===== src/rtl/nyq_frame_assembler.sv =====
// NYQ frame assembler: writes serial samples into down-counting frame slots and hands each
// completed frame downstream as one parallel word over valid/ready, double-buffered.
module nyq_frame_assembler #(
  parameter int SAMPLE_W  = 8,
  parameter int FRAME_LEN = 8,
  parameter int CNT_W     = 3
) (
  input  logic                          Clk_CI,
  input  logic                          Rst_RBI,
  input  logic [SAMPLE_W-1:0]           Samp_DI,
  input  logic                          Samp_Valid_SI,
  input  logic                          Frame_Start_SI,
  output logic [SAMPLE_W*FRAME_LEN-1:0] Frame_DO,
  output logic                          Frame_Valid_SO,
  input  logic                          Frame_Ready_SI,
  output logic [CNT_W-1:0]              Slot_DO,
  output logic [7:0]                    Frame_Cnt_DO,
  output logic                          Overflow_SO,
  input  logic                          Clr_Overflow_SI,
  output logic                          Sync_Err_SO
);

  localparam int                FRAME_W   = SAMPLE_W * FRAME_LEN;
  localparam logic [CNT_W-1:0]  LAST_SLOT = CNT_W'(FRAME_LEN - 1);
  localparam logic [CNT_W-1:0]  PRE_SLOT  = CNT_W'(FRAME_LEN - 2);
  localparam int                TOP_LSB   = (FRAME_LEN - 1) * SAMPLE_W;

  typedef enum logic {
    UNSYNC,
    ASSEMBLE
  } state_e;

  state_e               state_q, state_d;
  logic [CNT_W-1:0]     slot_q, slot_d;
  logic [FRAME_W-1:0]   asm_q, asm_d;
  logic [FRAME_W-1:0]   frame_q, frame_d;
  logic                 frame_valid_q, frame_valid_d;
  logic [7:0]           frame_cnt_q, frame_cnt_d;
  logic                 overflow_q, overflow_d;
  logic                 sync_err_q, sync_err_d;

  logic [FRAME_W-1:0]   done_word;
  logic                 complete;
  logic                 transfer;
  logic                 can_load;

  always_comb begin
    state_d       = state_q;
    slot_d        = slot_q;
    asm_d         = asm_q;
    frame_d       = frame_q;
    frame_valid_d = frame_valid_q;
    frame_cnt_d   = frame_cnt_q;
    overflow_d    = overflow_q;
    sync_err_d    = 1'b0;
    done_word     = asm_q;
    complete      = 1'b0;
    transfer      = frame_valid_q & Frame_Ready_SI;
    can_load      = ~frame_valid_q | transfer;

    if (Samp_Valid_SI) begin
      if (Frame_Start_SI) begin
        // A start always realigns to the top slot and throws away any partial frame.
        asm_d                         = '0;
        asm_d[TOP_LSB +: SAMPLE_W]    = Samp_DI;
        slot_d                        = PRE_SLOT;
        state_d                       = ASSEMBLE;
        sync_err_d                    = (state_q == ASSEMBLE) && (slot_q != LAST_SLOT);
      end else if (state_q == ASSEMBLE) begin
        // done_word carries the current sample so the slot-0 write reaches Frame_DO directly.
        done_word[int'(slot_q) * SAMPLE_W +: SAMPLE_W] = Samp_DI;
        asm_d = done_word;
        if (slot_q == '0) begin
          complete = 1'b1;
          slot_d   = LAST_SLOT;
        end else begin
          slot_d = slot_q - 1'b1;
        end
      end
    end

    if (transfer) begin
      frame_valid_d = 1'b0;
      frame_cnt_d   = frame_cnt_q + 8'd1;
    end

    if (complete && can_load) begin
      frame_d       = done_word;
      frame_valid_d = 1'b1;
    end

    if (complete && !can_load) begin
      overflow_d = 1'b1;
    end else if (Clr_Overflow_SI) begin
      overflow_d = 1'b0;
    end
  end

  always_ff @(posedge Clk_CI or negedge Rst_RBI) begin
    if (!Rst_RBI) begin
      state_q       <= UNSYNC;
      slot_q        <= LAST_SLOT;
      asm_q         <= '0;
      frame_q       <= '0;
      frame_valid_q <= 1'b0;
      frame_cnt_q   <= 8'd0;
      overflow_q    <= 1'b0;
      sync_err_q    <= 1'b0;
    end else begin
      state_q       <= state_d;
      slot_q        <= slot_d;
      asm_q         <= asm_d;
      frame_q       <= frame_d;
      frame_valid_q <= frame_valid_d;
      frame_cnt_q   <= frame_cnt_d;
      overflow_q    <= overflow_d;
      sync_err_q    <= sync_err_d;
    end
  end

  assign Frame_DO       = frame_q;
  assign Frame_Valid_SO = frame_valid_q;
  assign Slot_DO        = slot_q;
  assign Frame_Cnt_DO   = frame_cnt_q;
  assign Overflow_SO    = overflow_q;
  assign Sync_Err_SO    = sync_err_q;

endmodule


===== config.mk =====
export PLATFORM = asap7
export DESIGN_NAME = nyq_frame_assembler
export DESIGN_NICKNAME = d
export VERILOG_FILES = /design/src/rtl/nyq_frame_assembler.sv
export SDC_FILE = /design/constraint.sdc
export NUM_CORES = 1
export LEC_CHECK = 0
export BUFFER_PORTS_ARGS = -buffer_cell BUFx2_ASAP7_75t_R
export CORE_MARGIN = 0.75
export CORE_UTILIZATION = 40
export CORNER = BC
export DETAILED_ROUTE_END_ITERATION = 16
export PLACE_DENSITY = 0.69
export RECOVER_POWER = 25
export SYNTH_ARGS = -nofsm -noshare
export SYNTH_HDL_FRONTEND = slang
export SYNTH_SLANG_ARGS = --single-unit

===== constraint.sdc =====
# times in ps, capacitances in fF
create_clock -name Clk_CI -period 160 [get_ports Clk_CI]
set_input_delay 24 -clock Clk_CI [delete_from_list [all_inputs] [get_ports Clk_CI]]
set_output_delay 24 -clock Clk_CI [all_outputs]
set_load 3 [all_outputs]

==> results of run 1 <==
-- synthesized netlist by cell type, drive strengths merged --
cell type    n
INV        123
AND4         6
OR2          4
NAND2       13
DFFASRHQN  135
AO21        74
TIEHI        1
AOI21       34
OAI22       15
AND3        18
OAI21        5
AND2        25
OR4         10
NOR2        29
OA21        54
XNOR2        7
BUF         65
AO32        31
OA31        18
AND5        17
AOI22        1
OR5          3
OR3          6
-- per-stage QoR --
| stage | std cells | hold slack (ps) | worst slack [ps] | utilization, % | total power [mW] |
|---|---|---|---|---|---|
| after detailed placement | 1055 | 29.0 | -22.4 | 47.5 | 3.78 |
| final | 1155 | 2.43 | -37.2 | 53.3 | 5.36 |
| after global routing | 1155 | 0.413 | -39.7 | 53.3 | 5.53 |
| after floorplan | 828 | -1.79 | -23.5 | - | 3.22 |
| after CTS | 1133 | 0.0285 | -29.5 | 51.8 | 5.21 |
| after global placement | 1055 | 29.2 | -23.6 | 47.5 | 3.77 |
-- cell type report --
type	count	area, µm²	area share [%]
tap	118	3.44	2.53
multi-input combinational	371	41.8	30.7
clock inverter	10	0.846	0.622
timing repair buffer	242	23.2	17.0
clock buffer	21	4.08	3.00
sequential	135	51.2	37.6
inverter	123	5.58	4.10
tie	135	5.90	4.34
-- power by group through the flow --
| stage | registers (mW) | clock network (mW) | logic [mW] |
|---|---|---|---|
| final | 1.75 | 1.29 | 2.32 |
| after global routing | 1.77 | 1.34 | 2.42 |
| after CTS | 1.75 | 1.30 | 2.16 |
| after detailed placement | 1.77 | 0 | 2.01 |
| after global placement | 1.77 | 0 | 2.00 |
| after floorplan | 1.74 | 0 | 1.48 |
-- sequential cells by signal, summed over array words and instances (netlist names) --
signal	cells
Frame_Cnt_DO	8
Overflow_SO	1
Frame_Valid_SO	1
Sync_Err_SO	1
Frame_DO	64
Slot_DO	3
state_q	1
asm_q	56
-- routing by layer --
metal	vias up	wire length, µm	GRT usage [%]
M2	4363	865	21.9
M3	571	1230	19.4
M7	-	0	0
M5	0	57	1.83
M1	2877	-	-
M6	0	0	0
M4	69	273	3.09
-- worst max-delay path by stage --
stage	slack, ps	cells after the start	from	end
floorplan	-24	8	Slot_DO[2]$_DFFE_PN1P_	asm_q[62]$_DFFE_PN0P_
finish	-37	7	Slot_DO[1]$_DFFE_PN1P_	asm_q[58]$_DFFE_PN0P_
detailed placement	-22	6	Slot_DO[1]$_DFFE_PN1P_	Frame_DO[34]$_DFFE_PN0P_
CTS	-29	6	Slot_DO[1]$_DFFE_PN1P_	Frame_DO[24]$_DFFE_PN0P_
global route	-40	7	Slot_DO[1]$_DFFE_PN1P_	asm_q[58]$_DFFE_PN0P_
global placement	-24	6	Slot_DO[1]$_DFFE_PN1P_	Frame_DO[59]$_DFFE_PN0P_
-- what timing repair did --
action / in CTS / in global routing
hold endpoints to repair: 38 / 5
hold buffers: 15 / 2
cloned: 6 / 3
gates resized for setup: 71 / 63
setup buffers: 26 / 17
endpoints found under the setup margin: 134 / 171
pin swaps: 44 / 56
-- placed cells by master (no fill, tap or decap), drive strengths merged, types with 3 or more instances in the layout --
| cell type | synthesis | final |
|---|---|---|
| BUF | 65 | 263 |
| DFFASRHQN | 135 | 135 |
| TIEHI | 1 | 135 |
| INV | 123 | 133 |
| AO21 | 74 | 74 |
| OA21 | 54 | 54 |
| AOI21 | 34 | 34 |
| AO32 | 31 | 31 |
| NOR2 | 29 | 29 |
| AND2 | 25 | 25 |
| OA31 | 18 | 18 |
| AND3 | 18 | 18 |
| AND5 | 17 | 17 |
| OAI22 | 15 | 15 |
| NAND2 | 13 | 13 |
| OR4 | 10 | 11 |
| XNOR2 | 7 | 7 |
| OR3 | 6 | 6 |
| AND4 | 6 | 6 |
| OAI21 | 5 | 5 |
| OR2 | 4 | 4 |
| OR5 | 3 | 3 |
-- tightest hold or removal path, cell delays in order --
cell and delay (ps):
BUFx2 13, BUFx3 19, OA21x2 18
-- logic make-up after synthesis --
group	count (synthesis)	share of synthesized area (%)
compound gates	232	25.6
buf+inv	188	11.3
flops	135	49.7
simple gates	131	12.3
xor+xnor	7	1.09
other cells	1	0.0424
==> results.tsv, run 1 <==
stage	metric	value	unit
cells_and_area	antenna_cells	0	
min_path	holdPathEnd	asm_q[57]$_DFFE_PN0P_	
power_and_ir_drop	vdd_drop_max	0.0141	V
power_and_ir_drop	pwr-share-clk	24.1	%
cells_and_area	layout-drive-gt1-share	40.0	%
detailed_routing	drt_pass1_iterations	4	
cells_and_area	nFillCells	1289	
floorplan	placementRows	59	
floorplan	die_w	17.6	µm
yosys	synth_cells	694	
timing	hold_violations	0	
place	hpwlAfterDp	1610	µm
cts	cts_root_buffer	BUFx4	
yosys	synthTopCellsByArea	DFFASRHQNx1 (50%), AO21x1 (6.3%), OA21x2 (5.3%)	
cts	clk_pin_slew_worst_paths	12	ps
setup_path	cpPeakStageDelay	46	ps
place	placed_area	121	µm²
cells_and_area	syn_to_final_growth	32.0	%
setup_path	cp.arrival	244	ps
global_route	first_global_vias	7061	
yosys	synthDistinctLibCells	31	
setup_path	reg2reg_depth	7	
setup_path	cp_cell_sequence	BUFx3 -> BUFx6f -> OR4x1 -> AO21x1 -> BUFx6f -> NAND2x2 -> OA21x2	
detailed_routing	wl_per_cell	2.10	µm
place	gp_congestion	0.580	
global_route	grt_pass1_wl	3660	µm
detailed_routing	drt_wl_total	2430	µm
run_status	outcome	finished with violations	
power_and_ir_drop	internal-power	3.52	mW
timing	setup_tns	-3266	ps
cts	worstSkewPairLatency	63	ps
setup_path	cpLargestDelayFamily	buffers and inverters	
yosys	synth_top_area_share	49.7	%
place	io_buffers	91	
detailed_routing	drc_errors	0	
floorplan	io_pins	92	
global_route	gr-total-overflow	0	
setup_path	r2r_setup_slack	-37	ps
floorplan	floorplan.die_area	308	µm²
cells_and_area	design_area	136	µm²
floorplan	die_h	17.6	µm
power_and_ir_drop	p_sw_share	34.3	%
timing	final_max_slew_viol_count	0	
floorplan	start_util	40.3	%
detailed_routing	dr_total_vias	7880	
yosys	syn_area_per_cell	0.148	µm²
timing	timing.fmax	5070	MHz
min_path	hp-start	Samp_DI[1]	
setup_path	crit_fanout	8	
timing	rsz0062_at_grt	yes	
power_and_ir_drop	p_leak	78.5	nW
floorplan	core_area	255	µm²
detailed_routing	vias_per_cell	6.82	
min_path	min_path_cells	3	
yosys	ys_ff_latch	135	
setup_path	crit_slowest_cell	DFFASRHQNx1	
yosys	yosys_warnings	1	
cts	cts_tree	done	
timing	relSlewSlack	59.4	%
run_status	violations	setup timing	
global_route	grt_max_degree	39	
setup_path	endpoint_kind	flip-flop	
min_path	min-delay-path-class	in2reg	
setup_path	r2r_start	Slot_DO[1]$_DFFE_PN1P_	
power_and_ir_drop	p_seq_share	32.6	%
cts	clk_path_buf_depth	2	
yosys	yosysSeqAreaShare	49.7	%
setup_path	critPathLaunchType	flip-flop	
detailed_routing	drtIter0Drc	234	
setup_path	crit_type	reg2reg	
cts	h-tree-depth	4	
detailed_routing	ant_nets	0	
setup_path	cpMostUsedCell	BUFx6f	
yosys	syn-cell-area	103	µm²
timing	finClkSkew	3.83	ps
power_and_ir_drop	p_switching	1.84	mW
timing	setup_viol	130	
cts	cts_sinks	135	
setup_path	crit_buf_inv	3	
setup_path	timing.rr.end	asm_q[58]$_DFFE_PN0P_	
power_and_ir_drop	power_density	39400	nW/µm²
timing	period_share	123	%
cells_and_area	fin_nets	1039	
global_route	track_usage	9.43	%
timing	setup_ws	-37.2	ps
power_and_ir_drop	combPwrFrac	43.3	%
setup_path	required	207	ps
timing	finalCriticalPeriod	197	ps
flow_run	max_cap_violations	0	
cts	cts_buffers	17	
yosys	yosysTopAreaCell	DFFASRHQNx1	
timing	max_slew.worst_pin.slew	130	ps
No activity file was read; power rests on OpenSTA's default activity.
==> inputs of run 2 (changes only) <==
--- a/config.mk
+++ b/config.mk
@@ -9,9 +9,11 @@
 export CORE_MARGIN = 0.75
 export CORE_UTILIZATION = 40
 export CORNER = BC
+export CTS_BUF_LIST = BUFx2_ASAP7_75t_R
 export DETAILED_ROUTE_END_ITERATION = 16
 export PLACE_DENSITY = 0.69
 export RECOVER_POWER = 25
+export SLEW_MARGIN = 20
 export SYNTH_ARGS = -nofsm -noshare
 export SYNTH_HDL_FRONTEND = slang
 export SYNTH_SLANG_ARGS = --single-unit
==> run 2 against run 1 <==
  * The flow still finishes with violations (setup timing)
  * Critical path type unchanged
  * Combinational power increased by 8%
  * Setup slack got worse by 3.3 ps
  * Critical path depth increased by 1
  * Cell count increased by 2.6%
  * Critical endpoint is now Frame_DO[18]$_DFFE_PN0P_
  * Worst hold slack improved by 3.1 ps
==> results.tsv, run 2 (synthesis results as in run 1) <==
stage	metric	value	unit	change
global_route	track_usage	9.63	%	+0.20 points
global_route	grt_pass1_wl	3730	µm	+1.9%
power_and_ir_drop	internal-power	3.12	mW	-11%
setup_path	crit_fanout	5		-3
floorplan	floorplan.die_area	308	µm²	unchanged
timing	hold_violations	0		unchanged
place	placed_area	121	µm²	unchanged
timing	setup_ws	-40.5	ps	-3.33 ps
detailed_routing	wl_per_cell	2.07	µm	-1.8%
power_and_ir_drop	vdd_drop_max	0.0159	V	+13%
cells_and_area	antenna_cells	0		unchanged
setup_path	required	207	ps	about the same
cells_and_area	layout-drive-gt1-share	41.6	%	+1.6 points
cells_and_area	post_layout_nonfiller_instances	1185		+2.6%
setup_path	cp.arrival	247	ps	+3 ps
cts	clk_pin_slew_worst_paths	27	ps	+15 ps
timing	rsz0062_at_grt	yes		
cells_and_area	layout_common_cells	BUFx3 (174), DFFASRHQNx1 (135), TIEHIx1 (135), INVx1 (117), AO21x1 (63)		
floorplan	core_area	255	µm²	unchanged
detailed_routing	dr_total_vias	8028		+1.9%
global_route	grt_max_degree	39		unchanged
detailed_routing	vias_per_cell	6.77		-0.70%
timing	finalCriticalPeriod	201	ps	+3.33 ps
run_status	outcome	finished with violations		
detailed_routing	drc_errors	0		unchanged
place	gp_congestion	0.580		unchanged
cells_and_area	largest_reg_flops	64		unchanged
setup_path	crit_type	reg2reg		
cells_and_area	design_area	137	µm²	+0.65%
power_and_ir_drop	p_switching	1.82	mW	-0.75%
place	io_buffers	91		unchanged
cts	worstSkewPairLatency	62	ps	about the same
power_and_ir_drop	combPwrFrac	50.8	%	+7.5 points
power_and_ir_drop	pwr-share-clk	14.1	%	-10 points
timing	final_max_slew_viol_count	0		unchanged
flow_run	max_cap_violations	0		unchanged
timing	period_share	125	%	+2.1 points
global_route	gr-total-overflow	0		unchanged
setup_path	critPathLaunchType	flip-flop		
floorplan	io_pins	92		unchanged
floorplan	die_h	17.6	µm	unchanged
timing	max_slew.worst_pin.slew	125	ps	-4.42 ps
cells_and_area	fin_nets	1069		+2.9%
floorplan	die_w	17.6	µm	unchanged
cts	h-tree-depth	4		unchanged
cells_and_area	mostFrequentLayoutCell	BUFx3		
cts	clk_path_buf_depth	2		unchanged
place	hpwlAfterDp	1610	µm	unchanged
power_and_ir_drop	p_sw_share	36.8	%	+2.6 points
detailed_routing	drt_wl_total	2450	µm	+0.74%
cts	cts_buffers	17		unchanged
timing	finClkSkew	5.21	ps	+1.38 ps
min_path	min-delay-path-class	in2reg		
global_route	first_global_vias	7189		+1.8%
power_and_ir_drop	p_seq_share	35.1	%	+2.5 points
cts	cts_root_buffer	BUFx2		
cts	cts_tree	done		
run_status	violations	setup timing		
setup_path	endpoint_kind	flip-flop		
power_and_ir_drop	power_density	36100	nW/µm²	-8.3%
detailed_routing	drt_pass1_iterations	5		+1
detailed_routing	drtIter0Drc	153		-35%
cts	cts_sinks	135		unchanged
floorplan	placementRows	59		unchanged
timing	relSlewSlack	60.8	%	+1.4 points
cells_and_area	syn_to_final_growth	32.9	%	
timing	setup_viol	138		+6.2%
timing	timing.fmax	4990	MHz	-1.7%
power_and_ir_drop	p_leak	80.6	nW	+2.7%
detailed_routing	ant_nets	0		unchanged
floorplan	start_util	40.3	%	unchanged
place	dp_cells	1055		unchanged
[run 2: cell count changes in the layout (fill, tap and decap cells not counted), moves of 3 or more]
cell	before	now
BUFx3	114	174
BUFx12f	0	4
INVx2	2	5
AND5x1	13	16
BUFx2	74	55
AND5x2	4	1
BUFx10	16	0
[run 2: layer usage]
layer	share of wire (%)	wire length, µm	GRT usage (%)	vias up
M1	-	-	-	2938
M2	36	873	22.6	4422
M3	51	1250	19.8	596
M4	11	272	2.78	72
M5	2.2	55	1.97	0
M6	0	0	0	0
M7	0	0	0	-
[run 2: repair_timing]
action,4_1_cts,5_1_grt
endpoints found under the hold margin,144,0
gates resized for setup,112,65
hold buffers,20,0
setup endpoints to repair,163,205
setup buffers,41,32
cloned,6,4
pin swaps,49,46
[run 2: stage by stage]
| stage | total power [mW] | util [%] | TNS (ps) | worst slack (ps) | hold slack [ps] |
|---|---|---|---|---|---|
| 3_3_place_gp | 3.77 | 47.5 | -1717 | -23.6 | 29.2 |
| 5_1_grt | 5.12 | 53.6 | -4153 | -42.6 | 0.784 |
| 4_1_cts | 4.70 | 51.9 | -3018 | -32.2 | 2.49 |
| 3_5_place_dp | 3.78 | 47.5 | -1819 | -22.4 | 29.0 |
| 2_1_floorplan | 3.22 | - | -955 | -23.5 | -1.79 |
| 6_report | 4.94 | 53.6 | -3446 | -40.5 | 5.55 |
[run 2: worst paths after layout]
check / startpoint / cells past startpoint / to / slack [ps]
max: Slot_DO[2]$_DFFE_PN1P_ / 8 / Frame_DO[18]$_DFFE_PN0P_ / -41
min: Samp_Valid_SI / 4 / state_q$_DFFE_PN0P_ / 6
max reg2reg: Slot_DO[2]$_DFFE_PN1P_ / 8 / Frame_DO[18]$_DFFE_PN0P_ / -41
min reg2reg: asm_q[26]$_DFFE_PN0P_ / 1 / asm_q[26]$_DFFE_PN0P_ / 38
max in group asynchronous: Rst_RBI / 4 / Frame_DO[49]$_DFFE_PN0P_ / 99
min in group asynchronous: Rst_RBI / 4 / asm_q[25]$_DFFE_PN0P_ / 9
[run 2: cell type report]
cell class | count | area, µm²
Tap cell | 118 | 3.44
Clock inverter | 13 | 1.02
Fill cell | 1263 | 119
Clock buffer | 18 | 1.31
Inverter | 123 | 5.58
Tie cell | 135 | 5.90
Multi-Input combinational cell | 372 | 41.5
Sequential cell | 135 | 51.2
Timing Repair Buffer | 271 | 27.0
[run 2: critical path: stages, from the launching register on]
cell	delay, ps
DFFASRHQNx1	46
BUFx6f	18
INVx4	6
BUFx6f	13
OR5x1	41
BUFx6f	19
BUFx6f	13
OA21x2	18
AOI21x1	8
[run 2: power by group through the flow]
| stage | Combinational (mW) | Sequential (mW) | Clock [mW] |
|---|---|---|---|
| final | 2.51 | 1.73 | 0.699 |
| after global routing | 2.61 | 1.76 | 0.751 |
| after CTS | 2.25 | 1.73 | 0.711 |
| after detailed placement | 2.01 | 1.77 | 0 |
| after global placement | 2.00 | 1.77 | 0 |
| after floorplan | 1.48 | 1.74 | 0 |
==> inputs of run 3 (changes only) <==
--- a/config.mk
+++ b/config.mk
@@ -5,8 +5,9 @@
 export SDC_FILE = /design/constraint.sdc
 export NUM_CORES = 1
 export LEC_CHECK = 0
+export ABC_AREA = 1
 export BUFFER_PORTS_ARGS = -buffer_cell BUFx2_ASAP7_75t_R
-export CORE_MARGIN = 0.75
+export CORE_MARGIN = 2
 export CORE_UTILIZATION = 40
 export CORNER = BC
 export CTS_BUF_LIST = BUFx2_ASAP7_75t_R
==> run 3 against run 2 <==
  * Flip-flop and latch count up 8
  * Cell count up 5.1%
  * Critical endpoint is now Frame_DO[41]$_DFFE_PN0P_
  * First-iteration DRC count down 1.3%
  * Area after synthesis up 3.1%
  * The flow still finishes with violations (setup timing)
==> results.tsv, run 3 <==
stage	metric	value	unit	change
place	placed_area	126	µm²	+3.5%
cts	clk_pin_slew_worst_paths	27	ps	about the same
global_route	gr-usage-m2	15.8	%	-6.9 points
detailed_routing	drt_wl_total	2420	µm	-1.3%
setup_path	cpLargestDelayFamily	buffers and inverters		
yosys	syn-cell-area	106	µm²	+3.1%
cells_and_area	multi_input_area	47.4	µm²	+14%
yosys	synth_common_cells	DFFASRHQNx1 (143), INVx1 (92), NAND2x1 (91)		
yosys	synth.most_common_cell	DFFASRHQNx1		
cells_and_area	syn_to_final_growth	41.8	%	
yosys	yosysTopAreaCell	DFFASRHQNx1		
detailed_routing	ant_nets	0		unchanged
place	pre_cts_ws	-23.1	ps	-0.672 ps
yosys	yosysSeqAreaShare	51.0	%	+1.4 points
global_route	first_global_vias	6915		-3.8%
timing	max_slew.worst_pin.slew	189	ps	+63.2 ps
yosys	synth_top_area_share	51.0	%	+1.4 points
run_status	violations	setup timing		
floorplan	placementRows	59		unchanged
detailed_routing	dr_total_vias	7805		-2.8%
cts	cts_buffers	17		unchanged
floorplan	io_pins	92		unchanged
setup_path	endpoint_kind	flip-flop		
cells_and_area	fin_nets	1129		+5.6%
floorplan	die_w	20.3	µm	+16%
setup_path	crit_type	reg2reg		
global_route	grt-busiest-layer	M2		
timing	hold_violations	0		unchanged
detailed_routing	drt_pass1_iterations	4		-1
global_route	gr-total-overflow	0		unchanged
yosys	synth_top_flop_cell	DFFASRHQNx1		
cells_and_area	seqCellArea	54.2	µm²	+5.9%
cells_and_area	design_area	151	µm²	+10%
setup_path	r2r_setup_slack	-37	ps	+4 ps
setup_path	crit_slowest_cell	DFFASRHQNx1		
setup_path	cp.arrival	242	ps	-5 ps
timing	timing.fmax	5080	MHz	+1.9%
place	hpwlAfterDp	1570	µm	-2.0%
yosys	synthArstFlopShare	100	%	unchanged
cts	cts_sinks	143		+5.9%
cells_and_area	mostFrequentLayoutCell	BUFx3		
timing	finClkSkew	4.80	ps	-0.411 ps
detailed_routing	drc_errors	0		unchanged
floorplan	die_h	20.3	µm	+16%
cells_and_area	layout-drive-gt1-share	41.1	%	-0.48 points
detailed_routing	vias_per_cell	6.26		-7.5%
detailed_routing	drtIter0Drc	151		-1.3%
global_route	m3_usage	14.5	%	-5.3 points
min_path	min-delay-path-class	in2reg		
global_route	grt_pass1_wl	3690	µm	-0.97%
cts	cts_tree	done		
yosys	synthDistinctLibCells	26		-16%
cells_and_area	nFillCells	1279		+1.3%
yosys	yosys_warnings	1		unchanged
power_and_ir_drop	power_density	39100	nW/µm²	+8.3%
floorplan	start_util	41.2	%	+0.83 points
power_and_ir_drop	vdd_drop_max	0.0156	V	-2.0%
setup_path	crit_buf_inv	3		-2
cts	clk_path_buf_depth	2		unchanged
cells_and_area	layout_common_cells	BUFx3 (172), DFFASRHQNx1 (143), TIEHIx1 (143), AOI21x1 (84), OAI21x1 (83)		
cts	h-tree-depth	4		unchanged
global_route	gr-usage-m4	2.17	%	-0.61 points
setup_path	cp_cell_sequence	BUFx6f -> NAND2x2 -> NOR2x1 -> NAND2x1 -> NOR2x2 -> BUFx12f -> BUFx12f -> AOI21x1		
floorplan	core_area	258	µm²	+1.0%
cts	cts_root_buffer	BUFx2		
timing	setup_viol	143		+3.6%
setup_path	crit_fanout	9		+4
timing	finalHoldWorstSlack	5.14	ps	-0.405 ps
floorplan	floorplan.die_area	412	µm²	+34%
setup_path	cpPeakStageDelay	49	ps	+4 ps
cts	worstSkewPairLatency	60	ps	-2 ps
place	io_buffers	91		unchanged
yosys	ys_ff_latch	143		+5.9%
flow_run	max_cap_violations	0		unchanged
run_status	outcome	finished with violations		
place	gp_congestion	0.535		-7.9%
cells_and_area	antenna_cells	0		unchanged
timing	final_max_slew_viol_count	0		unchanged
setup_path	required	205	ps	about the same
yosys	syn_area_per_cell	0.151	µm²	+1.8%
power_and_ir_drop	p_leak	85.2	nW	+5.6%
global_route	track_usage	6.96	%	-2.7 points
detailed_routing	wl_per_cell	1.94	µm	-6.1%
setup_path	cpMostUsedCell	BUFx12f		
yosys	synthTopCellsByArea	DFFASRHQNx1 (51%), AOI21x1 (9.2%), OAI21x1 (9.1%)		
global_route	grt_max_degree	60		+54%
timing	rsz0062_at_grt	yes		
timing	relSlewSlack	41.0	%	-20 points
setup_path	critPathLaunchType	flip-flop		
timing	finalCriticalPeriod	197	ps	-3.75 ps
timing	setup_ws	-36.8	ps	+3.75 ps
yosys	synth_cells	703		+1.3%
timing	period_share	123	%	-2.3 points
==> run 3: logic make-up after synthesis <==
family / count (synthesis) / share of synthesized area [%]
flip-flops: 143 / 51.0
AND/OR/NAND/NOR: 179 / 15.0
buffers and inverters: 140 / 7.84
XOR/XNOR: 6 / 0.906
other: 1 / 0.0412
AO/OA/AOI/OAI: 234 / 25.2
==> run 3: layout make-up <==
class	count	share of cell area (%)
well taps	118	2.28
tie cells	143	4.15
inverters	95	3.11
multi-input cells	419	31.5
repair buffers	296	21.5
flip-flops and latches	143	36.0
clock buffers	19	0.920
clock inverters	13	0.610
==> run 3: metrics by stage <==
stage / TNS (ps) / power [mW] / std cells / utilization (%)
CTS: -2428 / 5.34 / 1179 / 54.6
floorplan: -2025 / 3.52 / 845 / -
global route: -3908 / 6.11 / 1246 / 58.4
detailed placement: -1950 / 4.15 / 1067 / 48.7
global placement: -1841 / 4.14 / 1067 / 48.7
finish: -2954 / 5.89 / 1246 / 58.4
==> run 3: worst min-delay path: stages <==
cell,delay [ps]
BUFx2,10
BUFx2,24
AOI22x1,12
NAND2x1,6
==> run 3: path summary, 6_finish.rpt <==
path,start,to,cells after the start
min in group asynchronous,Rst_RBI,Frame_DO[6]$_DFFE_PN0P_,5
worst min register to register,asm_q[34]$_DFFE_PN0P_,asm_q[34]$_DFFE_PN0P_,1
worst min-delay path,Samp_DI[1],asm_q[57]$_DFFE_PN0P_,4
worst max register to register,Slot_DO[0]$_DFFE_PN1P_,Frame_DO[41]$_DFFE_PN0P_,8
max in group asynchronous,Rst_RBI,Frame_DO[37]$_DFFE_PN0P_,5
worst max-delay path,Slot_DO[0]$_DFFE_PN1P_,Frame_DO[41]$_DFFE_PN0P_,8
==> run 3: timing repair <==
item | 4_1_cts | 5_1_grt
setup endpoints to repair | 181 | 212
gates resized for setup | 166 | 99
setup buffers | 53 | 63
endpoints found under the hold margin | 182 | 8
pin swaps | 23 | 24
cloned | 11 | 2
hold buffers | 18 | 3
==> run 3: where the power goes <==
| part | switching [mW] | internal (mW) | total (mW) |
|---|---|---|---|
| sequential | 0.215 | 1.69 | 1.91 |
| combinational | 1.61 | 1.66 | 3.27 |
| clock | 0.509 | 0.197 | 0.706 |
| total | 2.34 | 3.55 | 5.89 |
==> run 3: per-layer routing <==
metal	share of wire [%]	routed length, µm	up-vias
M7	0	0	-
M2	36	874	4401
M5	2.5	60	0
M1	-	-	2916
M3	52	1270	416
M6	0	0	0
M4	8.9	214	72
